This run uses the IHP SG13G2 PDK with a modified .lib file. The gates' delay, capacitance and power values were changed, so the results differ from those of the original IHP SG13G2. The other PDK files (.lef, .gds, wire RC) are unchanged.

--- src/rtl/pixel_packer_if.sv ---
// pixel_packer_if: pixel stream in, image-memory write bus out.
interface pixel_packer_if #(
    parameter int ADDR_W = 14
);
    logic [7:0]        pix_data;
    logic              pix_valid;
    logic              pix_last;
    logic              pix_ready;
    logic              mem_we;
    logic [ADDR_W-1:0] mem_addr;
    logic [15:0]       mem_wdata;
    modport master (output pix_data, pix_valid, pix_last, input pix_ready, mem_we, mem_addr, mem_wdata);
    modport slave  (input pix_data, pix_valid, pix_last, output pix_ready, mem_we, mem_addr, mem_wdata);
endinterface

--- src/rtl/pixel_packer.sv ---
// pixel_packer: packs 8-bit pixel pairs into 16-bit image-memory words, one frame per start.
// Define PIXEL_PACKER_CLEAR_EN to zero the frame region before accepting pixels.
module pixel_packer #(
    parameter int FRAME_WORDS = 16384,
    parameter int ADDR_W = 14
) (
    input  logic              clk,
    input  logic              rst,
    input  logic              start,
    input  logic [ADDR_W-1:0] base_addr,
    output logic              busy,
    output logic              done,
    output logic [14:0]       words_written,
    pixel_packer_if.slave     bus
);
    localparam logic [14:0] FW = 15'(FRAME_WORDS);
    typedef enum logic [2:0] {IDLE, CLEAR, LOW, HIGH, FLUSH, DONE} state_t;
`ifdef PIXEL_PACKER_CLEAR_EN
    localparam state_t FIRST = CLEAR;
    logic [14:0] cc, cc_n;
`else
    localparam state_t FIRST = LOW;
`endif
    state_t state, state_n;
    logic [ADDR_W-1:0] base, base_n, addr_n;
    logic [7:0] lo, lo_n;
    logic [14:0] wc, wc_n;
    logic [15:0] wdata_n;
    logic we_n, go, acc;
    assign go = start && state == IDLE && !busy;
    assign acc = bus.pix_valid && bus.pix_ready;
    assign bus.pix_ready = state == LOW || state == HIGH;
    assign words_written = wc;
    always_ff @(posedge clk or posedge rst)
        if (rst) state <= IDLE;
        else state <= state_n;
    always_comb begin
        state_n = state;
        case (state)
            IDLE:  state_n = go ? FIRST : IDLE;
`ifdef PIXEL_PACKER_CLEAR_EN
            CLEAR: state_n = cc == FW ? LOW : CLEAR;
`endif
            LOW:   if (acc) state_n = bus.pix_last ? FLUSH : HIGH;
            HIGH:  if (acc) state_n = (bus.pix_last || wc + 15'd1 == FW) ? DONE : LOW;
            FLUSH: state_n = DONE;
            DONE:  state_n = IDLE;
            default: state_n = IDLE;
        endcase
    end
    // next values of the registered write bus and datapath
    always_comb begin
        we_n = 1'b0;
        addr_n = bus.mem_addr;
        wdata_n = bus.mem_wdata;
        lo_n = lo;
        wc_n = wc;
        base_n = base;
`ifdef PIXEL_PACKER_CLEAR_EN
        cc_n = cc;
`endif
        case (state)
            IDLE: if (go) begin
                base_n = base_addr;
                wc_n = '0;
`ifdef PIXEL_PACKER_CLEAR_EN
                we_n = 1'b1;
                addr_n = base_addr;
                wdata_n = '0;
                cc_n = 15'd1;
`endif
            end
`ifdef PIXEL_PACKER_CLEAR_EN
            CLEAR: if (cc != FW) begin
                we_n = 1'b1;
                addr_n = base + cc[ADDR_W-1:0];
                wdata_n = '0;
                cc_n = cc + 15'd1;
            end
`endif
            LOW: if (acc) lo_n = bus.pix_data;
            HIGH: if (acc) begin
                we_n = 1'b1;
                addr_n = base + wc[ADDR_W-1:0];
                wdata_n = {bus.pix_data, lo};
                wc_n = wc + 15'd1;
            end
            FLUSH: begin
                we_n = 1'b1;
                addr_n = base + wc[ADDR_W-1:0];
                wdata_n = {8'h00, lo};
                wc_n = wc + 15'd1;
            end
            default: ;
        endcase
    end
    always_ff @(posedge clk or posedge rst)
        if (rst) begin
            bus.mem_we <= 1'b0;
            bus.mem_addr <= '0;
            bus.mem_wdata <= '0;
            base <= '0;
            lo <= '0;
            wc <= '0;
            busy <= 1'b0;
            done <= 1'b0;
`ifdef PIXEL_PACKER_CLEAR_EN
            cc <= '0;
`endif
        end else begin
            bus.mem_we <= we_n;
            bus.mem_addr <= addr_n;
            bus.mem_wdata <= wdata_n;
            base <= base_n;
            lo <= lo_n;
            wc <= wc_n;
            busy <= state_n != IDLE || state == DONE;
            done <= state == DONE;
`ifdef PIXEL_PACKER_CLEAR_EN
            cc <= cc_n;
`endif
        end
endmodule
--- src/flat_wrapper.sv ---
// flat-port wrapper written by rule: the top's interface ports become plain ports
module pixel_packer_flat 
#(
    parameter int FRAME_WORDS = 16384,
    parameter int ADDR_W = 14
)
  (clk, rst, start, base_addr, busy, done, words_written, bus_pix_data, bus_pix_valid, bus_pix_last, bus_pix_ready, bus_mem_we, bus_mem_addr, bus_mem_wdata);
  pixel_packer_if #(.ADDR_W(ADDR_W)) bus_i ();
  input  logic clk;
  input  logic rst;
  input  logic start;
  input  logic [ADDR_W-1:0] base_addr;
  output logic busy;
  output logic done;
  output logic [14:0] words_written;
  input wire logic [$bits(bus_i.pix_data)-1:0] bus_pix_data;
  input wire logic [$bits(bus_i.pix_valid)-1:0] bus_pix_valid;
  input wire logic [$bits(bus_i.pix_last)-1:0] bus_pix_last;
  output wire logic [$bits(bus_i.pix_ready)-1:0] bus_pix_ready;
  output wire logic [$bits(bus_i.mem_we)-1:0] bus_mem_we;
  output wire logic [$bits(bus_i.mem_addr)-1:0] bus_mem_addr;
  output wire logic [$bits(bus_i.mem_wdata)-1:0] bus_mem_wdata;
  assign bus_i.pix_data = bus_pix_data;
  assign bus_i.pix_valid = bus_pix_valid;
  assign bus_i.pix_last = bus_pix_last;
  assign bus_pix_ready = bus_i.pix_ready;
  assign bus_mem_we = bus_i.mem_we;
  assign bus_mem_addr = bus_i.mem_addr;
  assign bus_mem_wdata = bus_i.mem_wdata;
  pixel_packer #(.FRAME_WORDS(FRAME_WORDS), .ADDR_W(ADDR_W)) u_core (.clk(clk), .rst(rst), .start(start), .base_addr(base_addr), .busy(busy), .done(done), .words_written(words_written), .bus(bus_i));
endmodule
--- config.mk ---
export PLATFORM = ihp-sg13g2
export DESIGN_NAME = pixel_packer_flat
export DESIGN_NICKNAME = d
export VERILOG_FILES = /design/src/rtl/pixel_packer_if.sv /design/src/rtl/pixel_packer.sv /design/src/flat_wrapper.sv
export SDC_FILE = /design/constraint.sdc
export NUM_CORES = 1
export LEC_CHECK = 0
export BUFFER_PORTS_ARGS = -buffer_cell sg13g2_buf_2
export CAP_MARGIN = 15
export CELL_PAD_IN_SITES_DETAIL_PLACEMENT = 1
export CELL_PAD_IN_SITES_GLOBAL_PLACEMENT = 2
export CORE_MARGIN = 30
export CORE_UTILIZATION = 24
export DETAILED_ROUTE_END_ITERATION = 10
export GPL_ROUTABILITY_DRIVEN = 1
export LIB_FILES = /design/modified/sg13g2_stdcell_typ_1p20V_25C.lib
export PLACE_DENSITY_LB_ADDON = 0.15
export SLEW_MARGIN = 25
export SYNTH_ARGS = -nofsm -noshare
export SYNTH_HDL_FRONTEND = slang
export SYNTH_SLANG_ARGS = --single-unit
--- constraint.sdc ---
create_clock -name clk -period 1.7 [get_ports clk]
set_input_delay 0.34 -clock clk [delete_from_list [all_inputs] [get_ports clk]]
set_output_delay 0.34 -clock clk [all_outputs]
set_load 0.03 [all_outputs]
--- ihp-sg13g2_excerpts/config.mk ---
# Excerpt of ihp-sg13g2/config.mk
# A value set with ?= is a default, which the design's own settings replace.
export DONT_USE_CELLS += \
sg13g2_lgcp_1 \
sg13g2_sighold \
sg13g2_slgcp_1 \
sg13g2_dfrbp_2
export IO_PLACER_V ?= Metal2
export IO_PLACER_H ?= Metal3
export CORE_MARGIN ?= 17.5
export PLACE_DENSITY ?= 0.65
export MIN_ROUTING_LAYER    ?= Metal2
export MAX_ROUTING_LAYER    ?= Metal5
--- ihp-sg13g2_excerpts/tech.lef ---
# Excerpt of ihp-sg13g2/lef/sg13g2_tech.lef
LAYER Metal2
  TYPE ROUTING ;
  DIRECTION VERTICAL ;
  PITCH 0.48 ;
  WIDTH 0.20 ;
END Metal2
LAYER Metal3
  TYPE ROUTING ;
  DIRECTION HORIZONTAL ;
  PITCH 0.42 ;
  WIDTH 0.20 ;
END Metal3
LAYER Metal4
  TYPE ROUTING ;
  DIRECTION VERTICAL ;
  PITCH 0.48 ;
  WIDTH 0.20 ;
END Metal4
LAYER Metal5
  TYPE ROUTING ;
  DIRECTION HORIZONTAL ;
  PITCH 0.42 ;
  WIDTH 0.20 ;
END Metal5
# Excerpt of ihp-sg13g2/lef/sg13g2_stdcell.lef
SITE CoreSite
  CLASS CORE ;
  SIZE 0.48 BY 3.78 ;
END CoreSite
--- ihp-sg13g2_excerpts/setRC.tcl ---
# Excerpt of ihp-sg13g2/setRC.tcl
# kohm/um and pF/um, for estimates until the routed wires are extracted.
set_layer_rc -layer Metal2 -resistance 2.53519E-03 -capacitance 1.69121E-04
set_layer_rc -layer Metal3 -resistance 1.54329E-03 -capacitance 1.82832E-04
set_layer_rc -layer Metal4 -resistance 6.31424E-04 -capacitance 1.66454E-04
set_layer_rc -layer Metal5 -resistance 6.84051E-04 -capacitance 8.57431E-05
set_wire_rc -signal -resistance 2.07259E-03 -capacitance 1.73072E-04
set_wire_rc -clock -resistance 2.48603E-03 -capacitance 1.44812E-04
--- ihp-sg13g2_excerpts/modified/cells.lib ---
/* modified .lib: these are not the original PDK's values */
/* An excerpt, not the whole library; the values are the modified ones that the flow read. Cells:
   for some kinds of gate, the type with the most instances after synthesis of run 1. It also covers
   part of the worst setup path after layout of run 1. Delay tables are given for some arcs of that
   path, cut to the rows and columns near its slews and loads. Where several tables fit an arc's
   edges, the slowest sets its delay; tables that set no delay on this path are left out. The other
   tables are samples, cut to their first index points. Everything else is left out. */
/* /design/modified/sg13g2_stdcell_typ_1p20V_25C.lib (modified) */
library (sg13g2_stdcell_typ_1p20V_25C) {
  delay_model : table_lookup;
  capacitive_load_unit (1,pf);
  leakage_power_unit : "1pW";
  time_unit : "1ns";
  voltage_unit : "1V";
  nom_voltage : 1.2;
  power_lut_template (POWER_7x7ds1) {
    variable_1 : input_transition_time;
    variable_2 : total_output_net_capacitance;
  }
  lu_table_template (TIMING_DELAY_7x7ds1) {
    variable_1 : input_net_transition;
    variable_2 : total_output_net_capacitance;
  }
  power_lut_template (passive_POWER_7x1ds1) {
    variable_1 : input_transition_time;
  }
  cell (sg13g2_a21o_1) {
    area : 12.7008;
    pin (X) {
      direction : "output";
      function : "((A1*A2)+B1)";
      max_capacitance : 0.3;
      timing () {
        related_pin : "A2";
        timing_sense : positive_unate;
        timing_type : combinational;
        when : "!B1";
        cell_rise (TIMING_DELAY_7x7ds1) {
          index_1 ("0.0966, 0.174, 0.3294");
          index_2 ("0.001, 0.0234");
          values ( \
            "0.0683884, 0.109575", \
            "0.0824592, 0.124281", \
            "0.103687, 0.146651" \
          );
        }
      }
    }
    pin (A1) {
      direction : "input";
      capacitance : 0.00315239;
    }
    pin (A2) {
      direction : "input";
      capacitance : 0.00325651;
    }
    pin (B1) {
      direction : "input";
      capacitance : 0.00305269;
    }
  }
  cell (sg13g2_a21oi_1) {
    area : 9.072;
    cell_leakage_power : 219.796;
    pin (Y) {
      direction : "output";
      function : "!((A1*A2)+B1)";
      max_capacitance : 0.3;
    }
    pin (A1) {
      direction : "input";
      capacitance : 0.00349615;
    }
    pin (A2) {
      direction : "input";
      capacitance : 0.00353741;
    }
    pin (B1) {
      direction : "input";
      capacitance : 0.00333882;
    }
  }
  cell (sg13g2_a221oi_1) {
    area : 14.5152;
    pin (Y) {
      direction : "output";
      function : "!((A1*A2)+(B1*B2)+C1)";
      max_capacitance : 0.3;
      timing () {
        related_pin : "A2";
        timing_sense : negative_unate;
        timing_type : combinational;
        when : "(A1 * B1 * !B2 * !C1)";
        cell_rise (TIMING_DELAY_7x7ds1) {
          index_1 ("0.0186, 0.0966, 0.174");
          index_2 ("0.001, 0.0234, 0.039");
          values ( \
            "0.0688002, 0.184602, 0.264195", \
            "0.086355, 0.202886, 0.282599", \
            "0.098281, 0.216469, 0.296309" \
          );
        }
      }
    }
    pin (A1) {
      direction : "input";
      capacitance : 0.0034412;
    }
    pin (A2) {
      direction : "input";
      capacitance : 0.00348287;
    }
    pin (B1) {
      direction : "input";
      capacitance : 0.00339245;
    }
    pin (B2) {
      direction : "input";
      capacitance : 0.00350388;
    }
    pin (C1) {
      direction : "input";
      capacitance : 0.00331284;
    }
  }
  cell (sg13g2_and2_1) {
    area : 9.072;
    cell_leakage_power : 220.176;
    pin (X) {
      direction : "output";
      function : "(A*B)";
      max_capacitance : 0.3;
    }
    pin (A) {
      direction : "input";
      capacitance : 0.00259341;
    }
    pin (B) {
      direction : "input";
      capacitance : 0.00258684;
    }
  }
  cell (sg13g2_and3_1) {
    area : 12.7008;
    pin (X) {
      direction : "output";
      function : "(A*B*C)";
      max_capacitance : 0.3;
      timing () {
        related_pin : "C";
        timing_sense : positive_unate;
        timing_type : combinational;
        cell_rise (TIMING_DELAY_7x7ds1) {
          index_1 ("0.0186, 0.0966, 0.174");
          index_2 ("0.001, 0.0234, 0.039");
          values ( \
            "0.0792838, 0.137309, 0.171271", \
            "0.10164, 0.160168, 0.194055", \
            "0.11764, 0.177291, 0.211371" \
          );
        }
      }
    }
    pin (A) {
      direction : "input";
      capacitance : 0.00258643;
    }
    pin (B) {
      direction : "input";
      capacitance : 0.0025647;
    }
    pin (C) {
      direction : "input";
      capacitance : 0.00257293;
    }
  }
  cell (sg13g2_buf_2) {
    area : 9.072;
    cell_leakage_power : 197.884;
    pin (X) {
      direction : "output";
      function : "A";
      max_capacitance : 0.6;
      timing () {
        related_pin : "A";
        timing_sense : positive_unate;
        timing_type : combinational;
        cell_rise (TIMING_DELAY_7x7ds1) {
          index_1 ("0.0186, 0.0966, 0.174");
          index_2 ("0.001, 0.0468, 0.078");
          values ( \
            "0.0392478, 0.0883414, 0.118977", \
            "0.0654559, 0.115306, 0.145908", \
            "0.0824131, 0.1333, 0.163949" \
          );
        }
      }
    }
    pin (A) {
      direction : "input";
      capacitance : 0.00293357;
    }
  }
  cell (sg13g2_dfrbpq_1) {
    area : 48.9888;
    cell_leakage_power : 653.46;
    pin (Q) {
      direction : "output";
      function : "IQ";
      max_capacitance : 0.3;
      timing () {
        related_pin : "CLK";
        timing_sense : non_unate;
        timing_type : rising_edge;
        cell_rise (TIMING_DELAY_7x7ds1) {
          index_1 ("0.0186, 0.0966");
          index_2 ("0.001, 0.0234, 0.039");
          values ( \
            "0.137555, 0.194969, 0.233087", \
            "0.170617, 0.228538, 0.266758" \
          );
        }
      }
    }
    pin (CLK) {
      direction : "input";
      capacitance : 0.00276968;
      internal_power () {
        rise_power (passive_POWER_7x1ds1) {
          index_1 ("0.0186, 0.0966, 0.174");
          values ( \
            "0.0109363, 0.0105539, 0.01058" \
          );
        }
      }
    }
    pin (D) {
      direction : "input";
      capacitance : 0.00141962;
    }
    pin (RESET_B) {
      direction : "input";
      capacitance : 0.00508666;
    }
    ff (IQ,IQN) {
      clear : "RESET_B'";
      clocked_on : "CLK";
      next_state : "D";
    }
  }
  cell (sg13g2_inv_1) {
    area : 5.4432;
    cell_leakage_power : 70.5636;
    pin (Y) {
      direction : "output";
      function : "!(A)";
      max_capacitance : 0.3;
      timing () {
        related_pin : "A";
        timing_sense : negative_unate;
        timing_type : combinational;
        cell_rise (TIMING_DELAY_7x7ds1) {
          index_1 ("0.0186, 0.0966, 0.174");
          index_2 ("0.001, 0.0234, 0.039");
          values ( \
            "0.0137783, 0.0568809, 0.0858518", \
            "0.0266884, 0.0853439, 0.115469", \
            "0.0331377, 0.10789, 0.141529" \
          );
        }
      }
    }
    pin (A) {
      direction : "input";
      capacitance : 0.00349829;
    }
  }
  cell (sg13g2_mux2_1) {
    area : 18.144;
    cell_leakage_power : 391.679;
    pin (X) {
      direction : "output";
      function : "(!S*A0)+(S*A1)";
      max_capacitance : 0.3;
      timing () {
        related_pin : "A0";
        timing_sense : positive_unate;
        timing_type : combinational;
        cell_rise (TIMING_DELAY_7x7ds1) {
          index_1 ("0.0186, 0.0966, 0.174");
          index_2 ("0.001, 0.0234");
          values ( \
            "0.0707639, 0.134018", \
            "0.102573, 0.166126", \
            "0.12422, 0.188572" \
          );
        }
      }
      internal_power () {
        related_pin : "S";
        rise_power (POWER_7x7ds1) {
          index_1 ("0.0186, 0.0966, 0.174");
          index_2 ("0.001, 0.0234, 0.039");
          values ( \
            "0.0107106, 0.0111597, 0.0111921", \
            "0.0106028, 0.0110291, 0.0110981", \
            "0.010566, 0.0109088, 0.0109815" \
          );
        }
      }
    }
    pin (A0) {
      direction : "input";
      capacitance : 0.00280836;
    }
    pin (A1) {
      direction : "input";
      capacitance : 0.00291346;
    }
    pin (S) {
      direction : "input";
      capacitance : 0.00510081;
    }
  }
  cell (sg13g2_nand2_1) {
    area : 7.2576;
    cell_leakage_power : 95.8698;
    pin (Y) {
      direction : "output";
      function : "!(A*B)";
      max_capacitance : 0.3;
      timing () {
        related_pin : "A";
        timing_sense : negative_unate;
        timing_type : combinational;
        cell_rise (TIMING_DELAY_7x7ds1) {
          index_1 ("0.0186, 0.0966, 0.174");
          index_2 ("0.001, 0.0234");
          values ( \
            "0.0115862, 0.0442988", \
            "0.0222899, 0.0660516", \
            "0.0276314, 0.0832871" \
          );
        }
      }
    }
    pin (A) {
      direction : "input";
      capacitance : 0.00300137;
    }
    pin (B) {
      direction : "input";
      capacitance : 0.00309724;
    }
  }
  cell (sg13g2_nor2_1) {
    area : 7.2576;
    cell_leakage_power : 114.434;
    pin (Y) {
      direction : "output";
      function : "!(A+B)";
      max_capacitance : 0.3;
      timing () {
        related_pin : "A";
        timing_sense : negative_unate;
        timing_type : combinational;
        cell_rise (TIMING_DELAY_7x7ds1) {
          index_1 ("0.0186, 0.0966, 0.174");
          index_2 ("0.001, 0.0234, 0.039");
          values ( \
            "0.0243298, 0.100292, 0.152364", \
            "0.0380541, 0.118343, 0.17059", \
            "0.0455114, 0.134094, 0.187007" \
          );
        }
      }
    }
    pin (A) {
      direction : "input";
      capacitance : 0.00425695;
    }
    pin (B) {
      direction : "input";
      capacitance : 0.00408668;
    }
  }
  cell (sg13g2_o21ai_1) {
    area : 9.072;
    cell_leakage_power : 164.632;
    pin (Y) {
      direction : "output";
      function : "!((A1+A2)*B1)";
      max_capacitance : 0.3;
      timing () {
        related_pin : "A1";
        timing_sense : negative_unate;
        timing_type : combinational;
        cell_fall (TIMING_DELAY_7x7ds1) {
          index_1 ("0.0186, 0.0966");
          index_2 ("0.001, 0.0234");
          values ( \
            "0.0264153, 0.0805889", \
            "0.041731, 0.100636" \
          );
        }
      }
    }
    pin (A1) {
      direction : "input";
      capacitance : 0.0032704;
    }
    pin (A2) {
      direction : "input";
      capacitance : 0.00324038;
    }
    pin (B1) {
      direction : "input";
      capacitance : 0.00311334;
    }
  }
  cell (sg13g2_or2_1) {
    area : 9.072;
    cell_leakage_power : 168.896;
    pin (X) {
      direction : "output";
      function : "(A+B)";
      max_capacitance : 0.3;
      timing () {
        related_pin : "B";
        timing_sense : positive_unate;
        timing_type : combinational;
        cell_fall (TIMING_DELAY_7x7ds1) {
          index_1 ("0.0186, 0.0966");
          index_2 ("0.001, 0.0234");
          values ( \
            "0.0541903, 0.0950009", \
            "0.0743255, 0.115681" \
          );
        }
      }
    }
    pin (A) {
      direction : "input";
      capacitance : 0.00249344;
    }
    pin (B) {
      direction : "input";
      capacitance : 0.00232009;
    }
  }
  cell (sg13g2_xnor2_1) {
    area : 14.5152;
    cell_leakage_power : 354.476;
    pin (Y) {
      direction : "output";
      function : "!(A^B)";
      max_capacitance : 0.3;
      timing () {
        related_pin : "A";
        timing_sense : non_unate;
        timing_type : combinational;
        cell_rise (TIMING_DELAY_7x7ds1) {
          index_1 ("0.0186, 0.0966, 0.174");
          index_2 ("0.001, 0.0234");
          values ( \
            "0.0315497, 0.108121", \
            "0.0475239, 0.126778", \
            "0.0574474, 0.142893" \
          );
        }
      }
      internal_power () {
        related_pin : "B";
        rise_power (POWER_7x7ds1) {
          index_1 ("0.0186, 0.0966, 0.174");
          index_2 ("0.001, 0.0234");
          values ( \
            "0.00835239, 0.00831768", \
            "0.00799834, 0.00816388", \
            "0.0080042, 0.00817851" \
          );
        }
      }
    }
    pin (A) {
      direction : "input";
      capacitance : 0.00640884;
    }
    pin (B) {
      direction : "input";
      capacitance : 0.00580067;
    }
  }
}
# results with the modified .lib
# Yosys cells after proc, flatten, opt, wreduce, memory -nomap -nowiden
# Index checks and enable logic that the tools add are counted.
# Widths: inputs -> output; s select.
# word_totals
elab_cells	48
out_inout_bits	49
reg_bits	73
in_bits	27
# classes
add_sub_neg	2
n_eq_ne	7
muxes	15
reduce_logical	15
# ops
cell	n
$pmux 15 s3	1
$pmux 16 s2	1
$mux 15	2
$pmux 14 s2	1
$mux 16	1
$add 15x1->15 const B	1
$eq 15x15->1 const B	1
$add 14x14->14	1
$mux 14	1
$mux 3	4
$pmux 3 s4	1
$eq 3x2->1 const B	2
$eq 3x3->1 const B	2
$reduce_and 2->1	3
$reduce_bool 3->1	2
$ne 2x1->1 const B	2
$logic_and 1x1->1	3
$logic_not 3->1	1
$logic_or 1x1->1	3
$reduce_and 3->1	1
$mux 2	1
$pmux 1 s2	1
$reduce_bool 2->1	1
$logic_not 1->1	1
$mux 1	1

# Logic depth before layout (Yosys ltp)
# Gate-level depths: netlist of run 1.
# depth
ltp_word	8
mapped_depth	11
ltp_nobuf	9

# Worst setup path after synthesis of run 1
# OpenSTA, ideal clock, no wires.
# synth_path
kind	register to register
startpoint	register u_core.wc[0], in the netlist u_core.words_written[0]
endpoint	register u_core.bus.mem_addr[13] (netlist name)
path_slack_ns	0.637
t_required_ns	1.597
stages_incl_launch_ff	10
n_path_buf	1
synth_period_minus_slack_ns	1.063
arrival_time_ns	0.960
path_cell_list	dfrbpq_1 a22oi_1 or2_1 a221oi_1 buf_2 a21o_1 a22oi_1 a221oi_1 and3_1 o21ai_1
# synth_via
elab_chain_len	3
# synth_lines
item	line_no	text
start, declared	pixel_packer.sv:27	logic [14:0] wc, wc_n;
start signal, assigned	pixel_packer.sv:116	wc <= wc_n;
$add 14x14->14 *	pixel_packer.sv:84, pixel_packer.sv:90	
$mux 14	pixel_packer.sv:82	HIGH: if (acc) begin
$pmux 14 s2 *	pixel_packer.sv:62	case (state)
# Mark *: on every way between the ends. The rest lies on a longest branch, timed or not. The select of a mux whose other input is x is not followed.
# A chain may end at the register's enable or synchronous reset.

# Worst setup path in the final report of run 1
# layout_path
startpoint	register u_core.wc[0], in the netlist u_core.words_written[0]
endpoint	register u_core.bus.mem_addr[13] (netlist name)
# layout_via
elab_chain_len	3
# layout_lines
item	line_no
$add 14x14->14 *	pixel_packer.sv:84, pixel_packer.sv:90
$mux 14	pixel_packer.sv:82
$pmux 14 s2 *	pixel_packer.sv:62
# Marks and branches as above.

# Use of the excerpt's cells after synthesis of run 1
# synth_cells_by_type
cell	n	area_um2
dfrbpq_1	73	3576.2
nor2_1	41	297.6
mux2_1	30	544.3
nand2_1	29	210.5
o21ai_1	28	254.0
xnor2_1	23	333.8
a21oi_1	15	136.1
inv_1	13	70.8
a21o_1	10	127.0
buf_2	8	72.6
and2_1	6	54.4
or2_1	4	36.3
a221oi_1	3	43.5
and3_1	3	38.1
types not in the excerpt (14)	66	710.9
all cells	352	6506.1

# Worst setup path after layout of run 1, arc by arc
# Extracted parasitics: loads include the wires, and delays are computed at the effective capacitance, not at the whole load.
# layout_path_start
kind	register to register
launch_clk_at_ns	0.2081
# layout_path_arcs
cell	pins	edge_in_out	wire_delay_in_ns	input_transition_ns	fanout	load_cap_pF	arc_delay_ns	t_out_ns
dfrbpq_1	CLK -> Q	rise -> rise	0.0000	0.0181	8	0.0369	0.2275	0.4357
a22oi_1	A2 -> Y	rise -> fall	0.0004	0.1362	2	0.0080	0.0712	0.5073
or2_1	B -> X	fall -> fall	0.0001	0.0467	2	0.0151	0.0871	0.5944
a221oi_1	B1 -> Y	fall -> rise	0.0002	0.0396	4	0.0234	0.1762	0.7708
a21o_1	A2 -> X	rise -> rise	0.0007	0.2004	2	0.0107	0.1043	0.8757
a22oi_1	B2 -> Y	rise -> fall	0.0001	0.0340	4	0.0203	0.0714	0.9472
a221oi_1	A2 -> Y	fall -> rise	0.0002	0.0830	2	0.0122	0.1416	1.0891
and3_1	C -> X	rise -> rise	0.0002	0.1234	1	0.0037	0.1143	1.2036
o21ai_1	A1 -> Y	rise -> fall	0.0000	0.0281	1	0.0028	0.0326	1.2362
# layout_capture
arrival_time_ns	1.2362
t_required_ns	1.8121
path_slack_ns	0.5759

# results with the modified .lib
==> summary.txt, run 1 <==
Outcome
  – Outcome: complete, but fails checks
  – Violated checks: max-fanout violations

Final layout
  – # nets final: 490
  – Share of cells above drive strength 1: 0.2244
  – Finished Layout Cells: 468
  – Area delta synth->final: 24.51%
  – Antenna cells: 0

Route
  – Via count: 2804
  – DR pass1 iterations: 4
  – Routed Antenna Nets: 0
  – DRT iter0 DRCs: 85
  – Routed vias/inst: 5.991
  – Drt total wl: 15200 microns
  – Metal4 wire length: 11 microns
  – Metal2 WL: 7851 microns
  – DRC errors left: 0
  – Wirelength per Cell: 32.47 microns
  – DR WL Metal3: 7333 microns

Setup path
  – WP data required: 1.81 ns
  – CP Capture Type: register
  – Critical path class: reg2reg
  – Max incr delay on CP: 0.23 ns
  – Crit path buf inv count: 0
  – Critical path depth: 8
  – CP max stage cell: dfrbpq_1
  – Worst Reg-to-Reg Cells: 8
  – CP Launch Type: register
  – Crit path arrival time: 1.24 ns
  – Crit Path Max Fanout: 8
  – CP cell instances: a22oi_1, or2_1, a221oi_1, a21o_1, a22oi_1, a221oi_1, and3_1, o21ai_1
  – CP delay by family, top: compound AO/OA/AOI/OAI gates

STA
  – Hold Slack: 0.2162 ns
  – Pins over their fanout limit: 1
  – Pins over their slew limit: 0
  – Final min period: 1.124 ns
  – Highest Clock Rate: 889.6 MHz
  – Worst-Margin Slew: 0.2858 ns
  – Final hold vios: 0
  – Period utilisation layout: 0.6613
  – RSZ-0062 raised after global routing: no
  – Worst slew margin: 0.8860
  – Final TNS setup: 0 ns
  – Final setup vio count: 0
  – Worst Skew: 0.004598 ns

Clock tree
  – Clock-pin slew on the worst setup and hold paths: 0.02 ns
  – Number of CTS-inserted buffers: 17
  – CTS-repair resized insts: 0
  – H-tree levels: 4
  – Num Clock Sinks: 73
  – CTS tree: done
  – Hold Buf Count CTS: 0
  – # Post-CTS Setup Buffers: 0
  – CTS max path bufs: 2
  – Root buffer cell: buf_8
  – Worst skew pair latency: 0.21 ns

Global routing
  – First-pass GRT wire length: 22840 microns
  – Initial antenna violation count: 0
  – Grt total ovfl: 0
  – Gr usage total: 0.04132
  – Vias in the first global route: 3174
  – Largest net degree at the start of global routing: 17

Synth
  – Syn Nets: 379
  – Post-Syn Area: 6506 sq um
  – Distinct cells, synth: 28
  – #FFs+latches synth: 73
  – Avg Cell Area, Syn: 18.48 sq um
  – Syn. warnings: 1
  – Mapped Cells: 352
  – Sequential share of the synthesized area: 0.5497
  – Top FF cell, synth: dfrbpq_1

Floorplan
  – I/O Pins: 76
  – Die Ht: 224.7 microns
  – Row count: 43
  – Die ar.: 50470 sq um
  – Num tapcells: 0
  – Initial Utilization: 0.2438
  – Die width: 224.7 microns
  – Core ar.: 26680 sq um

Min path
  – WHS Path Cells: 2
  – Hold WC Path Type: reg2reg

Power and ir drop
  – Leakage: 1792 nW
  – Pwr/cell area: 988.0 nW/um^2
  – Pwr Total: 8.004 mW
  – Max VDD drop: 8934 uV

Run
  – Max-cap violations: 0

Place
  – Routability-driven placement congestion ratio: 0.5142
  – DP HPWL: 12170 microns
  – Dpl cells: 444
  – PortBufs: 75
[layer usage]
layer	up-vias	global-route usage	share of wire
Metal2	1307	0.09474	0.52
Metal1	1492	-	-
Metal5	-	0	0
Metal4	0	0	0.00072
Metal3	5	0.07264	0.48
[tightest hold or removal path, cell delays in order (launching register included)]
cell and delay (ns):
dfrbpq_1 0.15, nand2_1 0.02, o21ai_1 0.02
[cell type report]
cell class / instances / area (sq um)
inverters: 14 / 78.02
fillers: 1891 / 18580
repair buffers: 108 / 929.0
flip-flops and latches: 73 / 3576
clock buffers: 24 / 812.9
multi-input cells: 249 / 2705
[cells in the final DEF (no fill, tap or decap), types with 2 or more instances in the layout]
cell | synthesis | routed
and4_1 | 2 | 2
nor2b_1 | 4 | 4
xor2_1 | 13 | 13
nand3_1 | 15 | 15
nand2b_1 | 2 | 2
buf_1 | 7 | 28
a221oi_1 | 3 | 3
a21oi_1 | 15 | 15
mux2_1 | 30 | 30
nand4_1 | 4 | 4
buf_2 | 8 | 87
or2_1 | 4 | 4
buf_16 | 0 | 16
and2_1 | 6 | 6
a21o_1 | 10 | 10
and3_1 | 3 | 3
xnor2_1 | 23 | 23
inv_1 | 13 | 13
nand2_1 | 29 | 29
nor3_1 | 6 | 6
dfrbpq_1 | 73 | 73
a22oi_1 | 8 | 8
nor2_1 | 41 | 41
o21ai_1 | 28 | 28
[cells in the mapped netlist, types with 3 or more instances]
master	number	area (sq um)
nand3_1	15	136.1
a22oi_1	8	86.79
nor2b_1	4	36.29
xor2_1	13	188.7
buf_2	8	72.58
a21o_1	10	127.0
dfrbpq_1	73	3576
nand2_1	29	210.5
nor3_1	6	54.43
a221oi_1	3	43.55
o21ai_1	28	254.0
mux2_1	30	544.3
and3_1	3	38.10
xnor2_1	23	333.8
or2_1	4	36.29
nand4_1	4	43.55
buf_1	7	50.80
a21oi_1	15	136.1
nor2_1	41	297.6
and2_1	6	54.43
inv_1	13	70.76
[path summary, 6_finish.rpt]
path / startpoint / to / slack [ns]
max: u_core.words_written[0]$_DFFE_PP0P_ / u_core.bus.mem_addr[13]$_DFFE_PP0P_ / 0.58
min: u_core.bus.mem_addr[0]$_DFFE_PP0P_ / u_core.bus.mem_addr[0]$_DFFE_PP0P_ / 0.22
max reg2reg: u_core.words_written[0]$_DFFE_PP0P_ / u_core.bus.mem_addr[13]$_DFFE_PP0P_ / 0.58
min reg2reg: u_core.bus.mem_addr[0]$_DFFE_PP0P_ / u_core.bus.mem_addr[0]$_DFFE_PP0P_ / 0.22
max in group asynchronous: rst / u_core.words_written[4]$_DFFE_PP0P_ / 0.94
min in group asynchronous: rst / u_core.bus.mem_wdata[6]$_DFFE_PP0P_ / 0.38
[registers in the layout, indices dropped and copies added (netlist names)]
name and flops:
u_core.done 1, u_core.busy 1, u_core.bus.mem_addr 14, u_core.bus.mem_we 1, u_core.state 3, u_core.base 14
u_core.lo 8, u_core.bus.mem_wdata 16, u_core.words_written 15
[logic make-up after synthesis]
| family | share of synthesized area |
|---|---|
| xor gates and xnor gates | 0.08032 |
| DFF | 0.5497 |
| and+or+nand+nor | 0.1523 |
| muxes | 0.08366 |
| buffers and inverters | 0.03458 |
| AOI/OAI and AO/OA | 0.09951 |
[per-stage QoR]
stage	setup WS (ns)	cell area (sq um)	utilization
after floorplan	0.3444	6506	-
after global placement	0.5779	7288	0.2732
after detailed placement	0.5549	7288	0.2732
final	0.5759	8101	0.3036
after global routing	0.4498	8101	0.3036
after CTS	0.5391	8101	0.3036
[power by group]
part	total [mW]	switching, mW	internal, mW
clock	2.08	0.633	1.45
sequential	3.63	0.364	3.26
combinational	2.30	1.23	1.07
total	8.00	2.22	5.78
No activity file was read; power rests on OpenSTA's default activity.
==> run 2: changes to the inputs <==
clock period = 0.9 ns   (was 1.7 ns; I/O delays follow)
# results with the modified .lib
==> run 2 against run 1 <==
Compared with the run above:
- combinational power grew 110%
- critical path type unchanged
- sequential power rose by 86%
- flip-flop and latch count unchanged
- clock power rose by 95%
- the run ends with max-fanout violations, negative setup slack unresolved
- worst hold slack worse by 0.14 ns
- largest power group unchanged
- final area rose by 8.7%
- first-iteration DRC count down 20%
- critical endpoint is now u_core.bus.mem_addr[12]$_DFFE_PP0P_
- highest routed layer unchanged
==> summary.txt, run 2 (synthesized netlist as in run 1, its figures left out) <==
Setup path
  – CP Launch Type: register
  – CP Capture Type: register
  – Critical path class: reg2reg
  – Crit Path Max Fanout: 4 (-4)
  – WP data required: 1.01 ns (-0.80 ns)
  – Crit path arrival time: 1.08 ns (-0.16 ns)

Place
  – Routability-driven placement congestion ratio: 0.5090 (-1.0%)
  – Dpl ws: -0.08436 ns (-0.6392 ns)
  – PortBufs: 75 (unchanged)
  – Dpl cells: 505 (+14%)
  – Area after DPL: 7778 sq um (+6.7%)
  – DP HPWL: 12540 microns (+3.0%)

Power and ir drop
  – Pwr/cell area: 1779 nW/um^2 (+80%)
  – Pwr Total: 15.67 mW (+96%)
  – Max VDD drop: 12210 uV (+37%)
  – Leakage: 1710 nW (-4.6%)

Min path
  – Hold WC Path Type: in2reg

Route
  – DR pass1 iterations: 4 (unchanged)
  – DR WL Metal3: 7507 microns (+2.4%)
  – DRC errors left: 0 (unchanged)
  – Metal2 WL: 8196 microns (+4.4%)
  – Via count: 3031 (+8.1%)
  – Metal4 wire length: 34 microns (+210%)
  – Routed vias/inst: 5.511 (-8.0%)
  – Routed Antenna Nets: 0 (unchanged)
  – Wirelength per Cell: 28.61 microns (-12%)
  – Drt total wl: 15740 microns (+3.6%)
  – DRT iter0 DRCs: 68 (-20%)

Final layout
  – Fin area: 8809 sq um (+8.7%)
  – Share of cells above drive strength 1: 0.2655 (+0.04110)
  – Antenna cells: 0 (unchanged)
  – Commonest non-fill, non-tap cell in the layout: buf_2
  – Area delta synth->final: 35.39%
  – # nets final: 564 (+15%)
  – Commonest non-fill, non-tap cells in the layout: buf_2 (106), buf_1 (89), dfrbpq_1 (62), nor2_1 (37), mux2_1 (30)
  – Finished Layout Cells: 550 (+18%)
  – Max reg flops: 16 (unchanged)
  – Layout Utilization: 0.3301 (+0.02652)
  – FILL cells: 1914 (+1.2%)
  – Biggest register: u_core.bus.mem_wdata

Global routing
  – Gr usage total: 0.04279 (+0.001468)
  – Largest net degree at the start of global routing: 17 (unchanged)
  – Vias in the first global route: 3484 (+9.8%)
  – Grt total ovfl: 0 (unchanged)
  – GR Layer Usage Metal3: 0.07518 (+0.002549)
  – Initial antenna violation count: 0 (unchanged)
  – Metal2 usage: 0.09814 (+0.003408)
  – Global routing usage on Metal4: 0 (unchanged)
  – Global route hottest layer: Metal2
  – First-pass GRT wire length: 24210 microns (+6.0%)

STA
  – Final hold vios: 0 (unchanged)
  – Highest Clock Rate: 1027 MHz (+15%)
  – Worst Skew: 0.006166 ns (+0.001568 ns)
  – Worst Slack Setup Final: -0.07333 ns (-0.6492 ns)
  – Final TNS setup: -0.1768 ns (-0.1768 ns)
  – RSZ-0062 raised after global routing: yes
  – Hold Slack: 0.07819 ns (-0.1380 ns)
  – Pins over their fanout limit: 1 (unchanged)
  – Worst-Margin Slew: 0.1437 ns (-0.1421 ns)
  – Pins over their slew limit: 0 (unchanged)
  – Worst slew margin: 0.9427 (+0.05668)
  – Final min period: 0.9733 ns (-0.1508 ns)
  – Final setup vio count: 6 (+6)
  – Period utilisation layout: 1.081 (+0.4202)

Clock tree
  – Clock-pin slew on the worst setup and hold paths: 0.02 ns (about the same)
  – CTS max path bufs: 2 (unchanged)
  – CTS tree: done
  – Hold Buf Count CTS: 0 (unchanged)
  – Worst skew pair latency: 0.21 ns (about the same)
  – H-tree levels: 4 (unchanged)
  – Number of CTS-inserted buffers: 17 (unchanged)
  – Root buffer cell: buf_8
  – Num Clock Sinks: 73 (unchanged)

Outcome
  – Outcome: complete, but fails checks
  – Violated checks: max-fanout violations, negative setup slack

Floorplan
  – Die ar.: 50470 sq um (unchanged)
  – Num tapcells: 0 (unchanged)
  – Initial Utilization: 0.2438 (unchanged)
  – Die Ht: 224.7 microns (unchanged)
  – Die width: 224.7 microns (unchanged)
  – Core ar.: 26680 sq um (unchanged)
  – Row count: 43 (unchanged)
  – I/O Pins: 76 (unchanged)

Run
  – Max-cap violations: 0 (unchanged)
-- run 2: changes by cell type in the layout (fill, tap and decap cells not counted), sizes merged --
cell / delta
buf: +82
-- run 2: critical path, cell delays in order (launching register included) --
cell	delay, ns
dfrbpq_2	0.17
a22oi_1	0.04
or2_1	0.07
a221oi_1	0.12
buf_2	0.09
a21o_1	0.07
a22oi_1	0.04
a221oi_1	0.13
buf_1	0.07
xnor2_1	0.05
a21oi_1	0.03
-- run 2: power by group --
part           switching [mW]  internal, mW
clock                    1.23          2.83
sequential              0.560          6.19
combinational            2.54          2.32
total                    4.33          11.3
-- run 2: cell type report --
class	instances	area, sq um	area share
timing repair buffer	182	1524	0.1730
multi-input combinational	249	2738	0.3108
inverter	14	79.83	0.009063
sequential	73	3596	0.4082
clock buffer	32	870.9	0.09887
-- run 2: routing by layer --
metal   share of wire  up-vias
Metal1              -     1651
Metal2           0.52     1376
Metal3           0.48        4
Metal4         0.0022        0
Metal5              0        -
-- run 2: final timing paths --
path                                                      from                              endpoint  slack, ns  depth (start not counted)
min                                            bus_pix_data[2]  u_core.bus.mem_wdata[10]$_DFFE_PP0P_       0.08                          3
max in group asynchronous                                  rst    u_core.bus.mem_addr[6]$_DFFE_PP0P_       0.48                          4
min reg2reg                 u_core.bus.mem_addr[1]$_DFFE_PP0P_    u_core.bus.mem_addr[1]$_DFFE_PP0P_       0.22                          2
max                        u_core.words_written[1]$_DFFE_PP0P_   u_core.bus.mem_addr[12]$_DFFE_PP0P_      -0.07                         10
min in group asynchronous                                  rst  u_core.bus.mem_wdata[13]$_DFFE_PP0P_       0.16                          2
max reg2reg                u_core.words_written[1]$_DFFE_PP0P_   u_core.bus.mem_addr[12]$_DFFE_PP0P_      -0.07                         10
-- run 2: timing repair --
| action | CTS | global route |
|---|---|---|
| setup endpoints to repair | 7 | 20 |
| setup buffers | 14 | 7 |
| resized for setup | 16 | 7 |
| pin swaps | 14 | 12 |
==> run 3: changes to the inputs <==
clock period = 0.93 ns   (was 0.9 ns; I/O delays follow)
# results with the modified .lib
==> run 3 against run 2 <==
Compared with the run above:
- largest cell class unchanged
- highest routed layer unchanged
- critical endpoint unchanged
- count of clock-buffer cells in the layout shrank 1
- die area did not move
- sequential power is 3.3% lower
- the flow finishes with violations (max-fanout violations)
==> summary.txt, run 3 (synthesized netlist as in run 1, its figures left out) <==
Outcome
  – Outcome: complete, but fails checks
  – Violated checks: max-fanout violations

Floorplan
  – I/O Pins: 76 (unchanged)
  – Core ar.: 26680 sq um (unchanged)
  – Num tapcells: 0 (unchanged)
  – Initial Utilization: 0.2438 (unchanged)
  – Row count: 43 (unchanged)
  – Die Ht: 224.7 microns (unchanged)
  – Die width: 224.7 microns (unchanged)
  – Die ar.: 50470 sq um (unchanged)

Route
  – Routed vias/inst: 5.601 (+1.6%)
  – DR pass1 iterations: 4 (unchanged)
  – Wirelength per Cell: 29.57 microns (+3.3%)
  – Routed Antenna Nets: 0 (unchanged)
  – Drt total wl: 15790 microns (+0.32%)
  – DRC errors left: 0 (unchanged)
  – DRT iter0 DRCs: 64 (-5.9%)
  – Via count: 2991 (-1.3%)

Power and ir drop
  – Pwr Total: 15.14 mW (-3.4%)
  – Pwr/cell area: 1740 nW/um^2 (-2.2%)
  – Leakage: 1725 nW (+0.86%)
  – Max VDD drop: 14940 uV (+22%)

Setup path
  – Worst Reg-to-Reg Cells: 10 (unchanged)
  – Crit path arrival time: 1.02 ns (-0.06 ns)
  – Critical path class: reg2reg
  – CP Capture Type: register
  – WP data required: 1.04 ns (+0.03 ns)
  – CP cell instances: a22oi_1, and2_1, a221oi_1, buf_2, a21o_1, a22oi_1, a221oi_1, buf_1, xnor2_1, a21oi_1
  – Crit Path Max Fanout: 6 (+2)
  – CP Launch Type: register
  – Max incr delay on CP: 0.18 ns (about the same)
  – CP max stage cell: dfrbpq_2

STA
  – Final hold vios: 0 (unchanged)
  – Highest Clock Rate: 1095 MHz (+6.6%)
  – Pins over their slew limit: 0 (unchanged)
  – Pins over their fanout limit: 1 (unchanged)
  – Final setup vio count: 0 (-6)
  – Worst Skew: 0.003982 ns (-0.002184 ns)
  – RSZ-0062 raised after global routing: yes
  – Worst slew margin: 0.9310 (-0.01171)
  – Hold Slack: 0.08667 ns (+0.008480 ns)
  – Final min period: 0.9132 ns (-0.06017 ns)
  – Worst-Margin Slew: 0.1731 ns (+0.02935 ns)
  – Period utilisation layout: 0.9819 (-0.09958)
  – Final TNS setup: 0 ns (+0.1768 ns)

Final layout
  – # nets final: 549 (-2.7%)
  – Biggest register: u_core.bus.mem_wdata
  – Max reg flops: 16 (unchanged)
  – Commonest non-fill, non-tap cell in the layout: buf_2
  – Commonest non-fill, non-tap cells in the layout: buf_2 (97), buf_1 (80), dfrbpq_1 (64), nor2_1 (38), mux2_1 (30)
  – Antenna cells: 0 (unchanged)
  – Area delta synth->final: 33.77%
  – Share of cells above drive strength 1: 0.2547 (-0.01077)

Global routing
  – Gr usage total: 0.04245 (-0.0003389)
  – First-pass GRT wire length: 23710 microns (-2.1%)
  – Largest net degree at the start of global routing: 17 (unchanged)
  – Initial antenna violation count: 0 (unchanged)
  – Grt total ovfl: 0 (unchanged)
  – Vias in the first global route: 3340 (-4.1%)

Clock tree
  – CTS max path bufs: 2 (unchanged)
  – Number of CTS-inserted buffers: 17 (unchanged)
  – H-tree levels: 4 (unchanged)
  – Clock-pin slew on the worst setup and hold paths: 0.02 ns (about the same)
  – Num Clock Sinks: 73 (unchanged)
  – Root buffer cell: buf_8
  – CTS tree: done
  – Worst skew pair latency: 0.21 ns (about the same)

Min path
  – WHS Path Cells: 3 (unchanged)
  – Hold WC Path Type: in2reg

Run
  – Max-cap violations: 0 (unchanged)

Place
  – Routability-driven placement congestion ratio: 0.5095 (about the same)
  – DP HPWL: 12640 microns (+0.78%)
  – PortBufs: 75 (unchanged)
## run 3: what timing repair did
item / CTS / global route
pin swaps: 5 / 14
hold endpoints to repair: 0 / 0
setup buffers: 2 / 4
setup endpoints to repair: 4 / 11
gates resized for setup: 2 / 11
hold buffers: 0 / 0
## run 3: path summary, 6_finish.rpt
path / end / startpoint / slack (ns)
min reg2reg: u_core.bus.mem_addr[1]$_DFFE_PP0P_ / u_core.bus.mem_addr[1]$_DFFE_PP0P_ / 0.22
max in group asynchronous: u_core.bus.mem_wdata[3]$_DFFE_PP0P_ / rst / 0.48
min: u_core.bus.mem_wdata[9]$_DFFE_PP0P_ / bus_pix_data[1] / 0.09
max reg2reg: u_core.bus.mem_addr[12]$_DFFE_PP0P_ / u_core.words_written[4]$_DFFE_PP0P_ / 0.02
max: u_core.bus.mem_addr[12]$_DFFE_PP0P_ / u_core.words_written[4]$_DFFE_PP0P_ / 0.02
min in group asynchronous: u_core.bus.mem_addr[2]$_DFFE_PP0P_ / rst / 0.21
## run 3: where the power goes
part | internal, mW | total, mW | switching [mW]
Combinational | 2.23 | 4.70 | 2.46
Sequential | 5.99 | 6.53 | 0.542
Clock | 2.73 | 3.91 | 1.19
Total | 10.9 | 15.1 | 4.19
## run 3: final cells by class
cell class / count / area (sq um)
inverters: 14 / 79.83
flip-flops and latches: 73 / 3593
repair buffers: 167 / 1432
fillers: 1903 / 17980
clock buffers: 31 / 863.7
multi-input cells: 249 / 2736
## run 3: per-stage QoR
| step | utilization | cell area [sq um] | instances | setup slack, ns |
|---|---|---|---|---|
| final | 0.3262 | 8704 | 534 | 0.01684 |
| after global routing | 0.3262 | 8704 | 534 | -0.04225 |
| after CTS | 0.3233 | 8626 | 530 | -0.01675 |
| after detailed placement | 0.2902 | 7744 | 497 | -0.01998 |
| after global placement | 0.2902 | 7744 | 497 | -0.004858 |
| after floorplan | - | 6523 | 352 | -0.05046 |
## run 3: worst max-delay path, delay by kind of cell (launching register included)
kind / cells / cell delay (ns)
buf+inv: 2 / 0.15
compound gates: 6 / 0.38
flops: 1 / 0.18
simple gates: 1 / 0.07
xor+xnor: 1 / 0.05
## run 3: per-layer routing
layer   global-route usage  routed length, microns  vias to the layer above
Metal4                   0                      22                        0
Metal2              0.1007                    8252                     1371
Metal1                   -                       -                     1618
Metal3             0.07197                    7512                        2
Metal5                   0                       0                        -
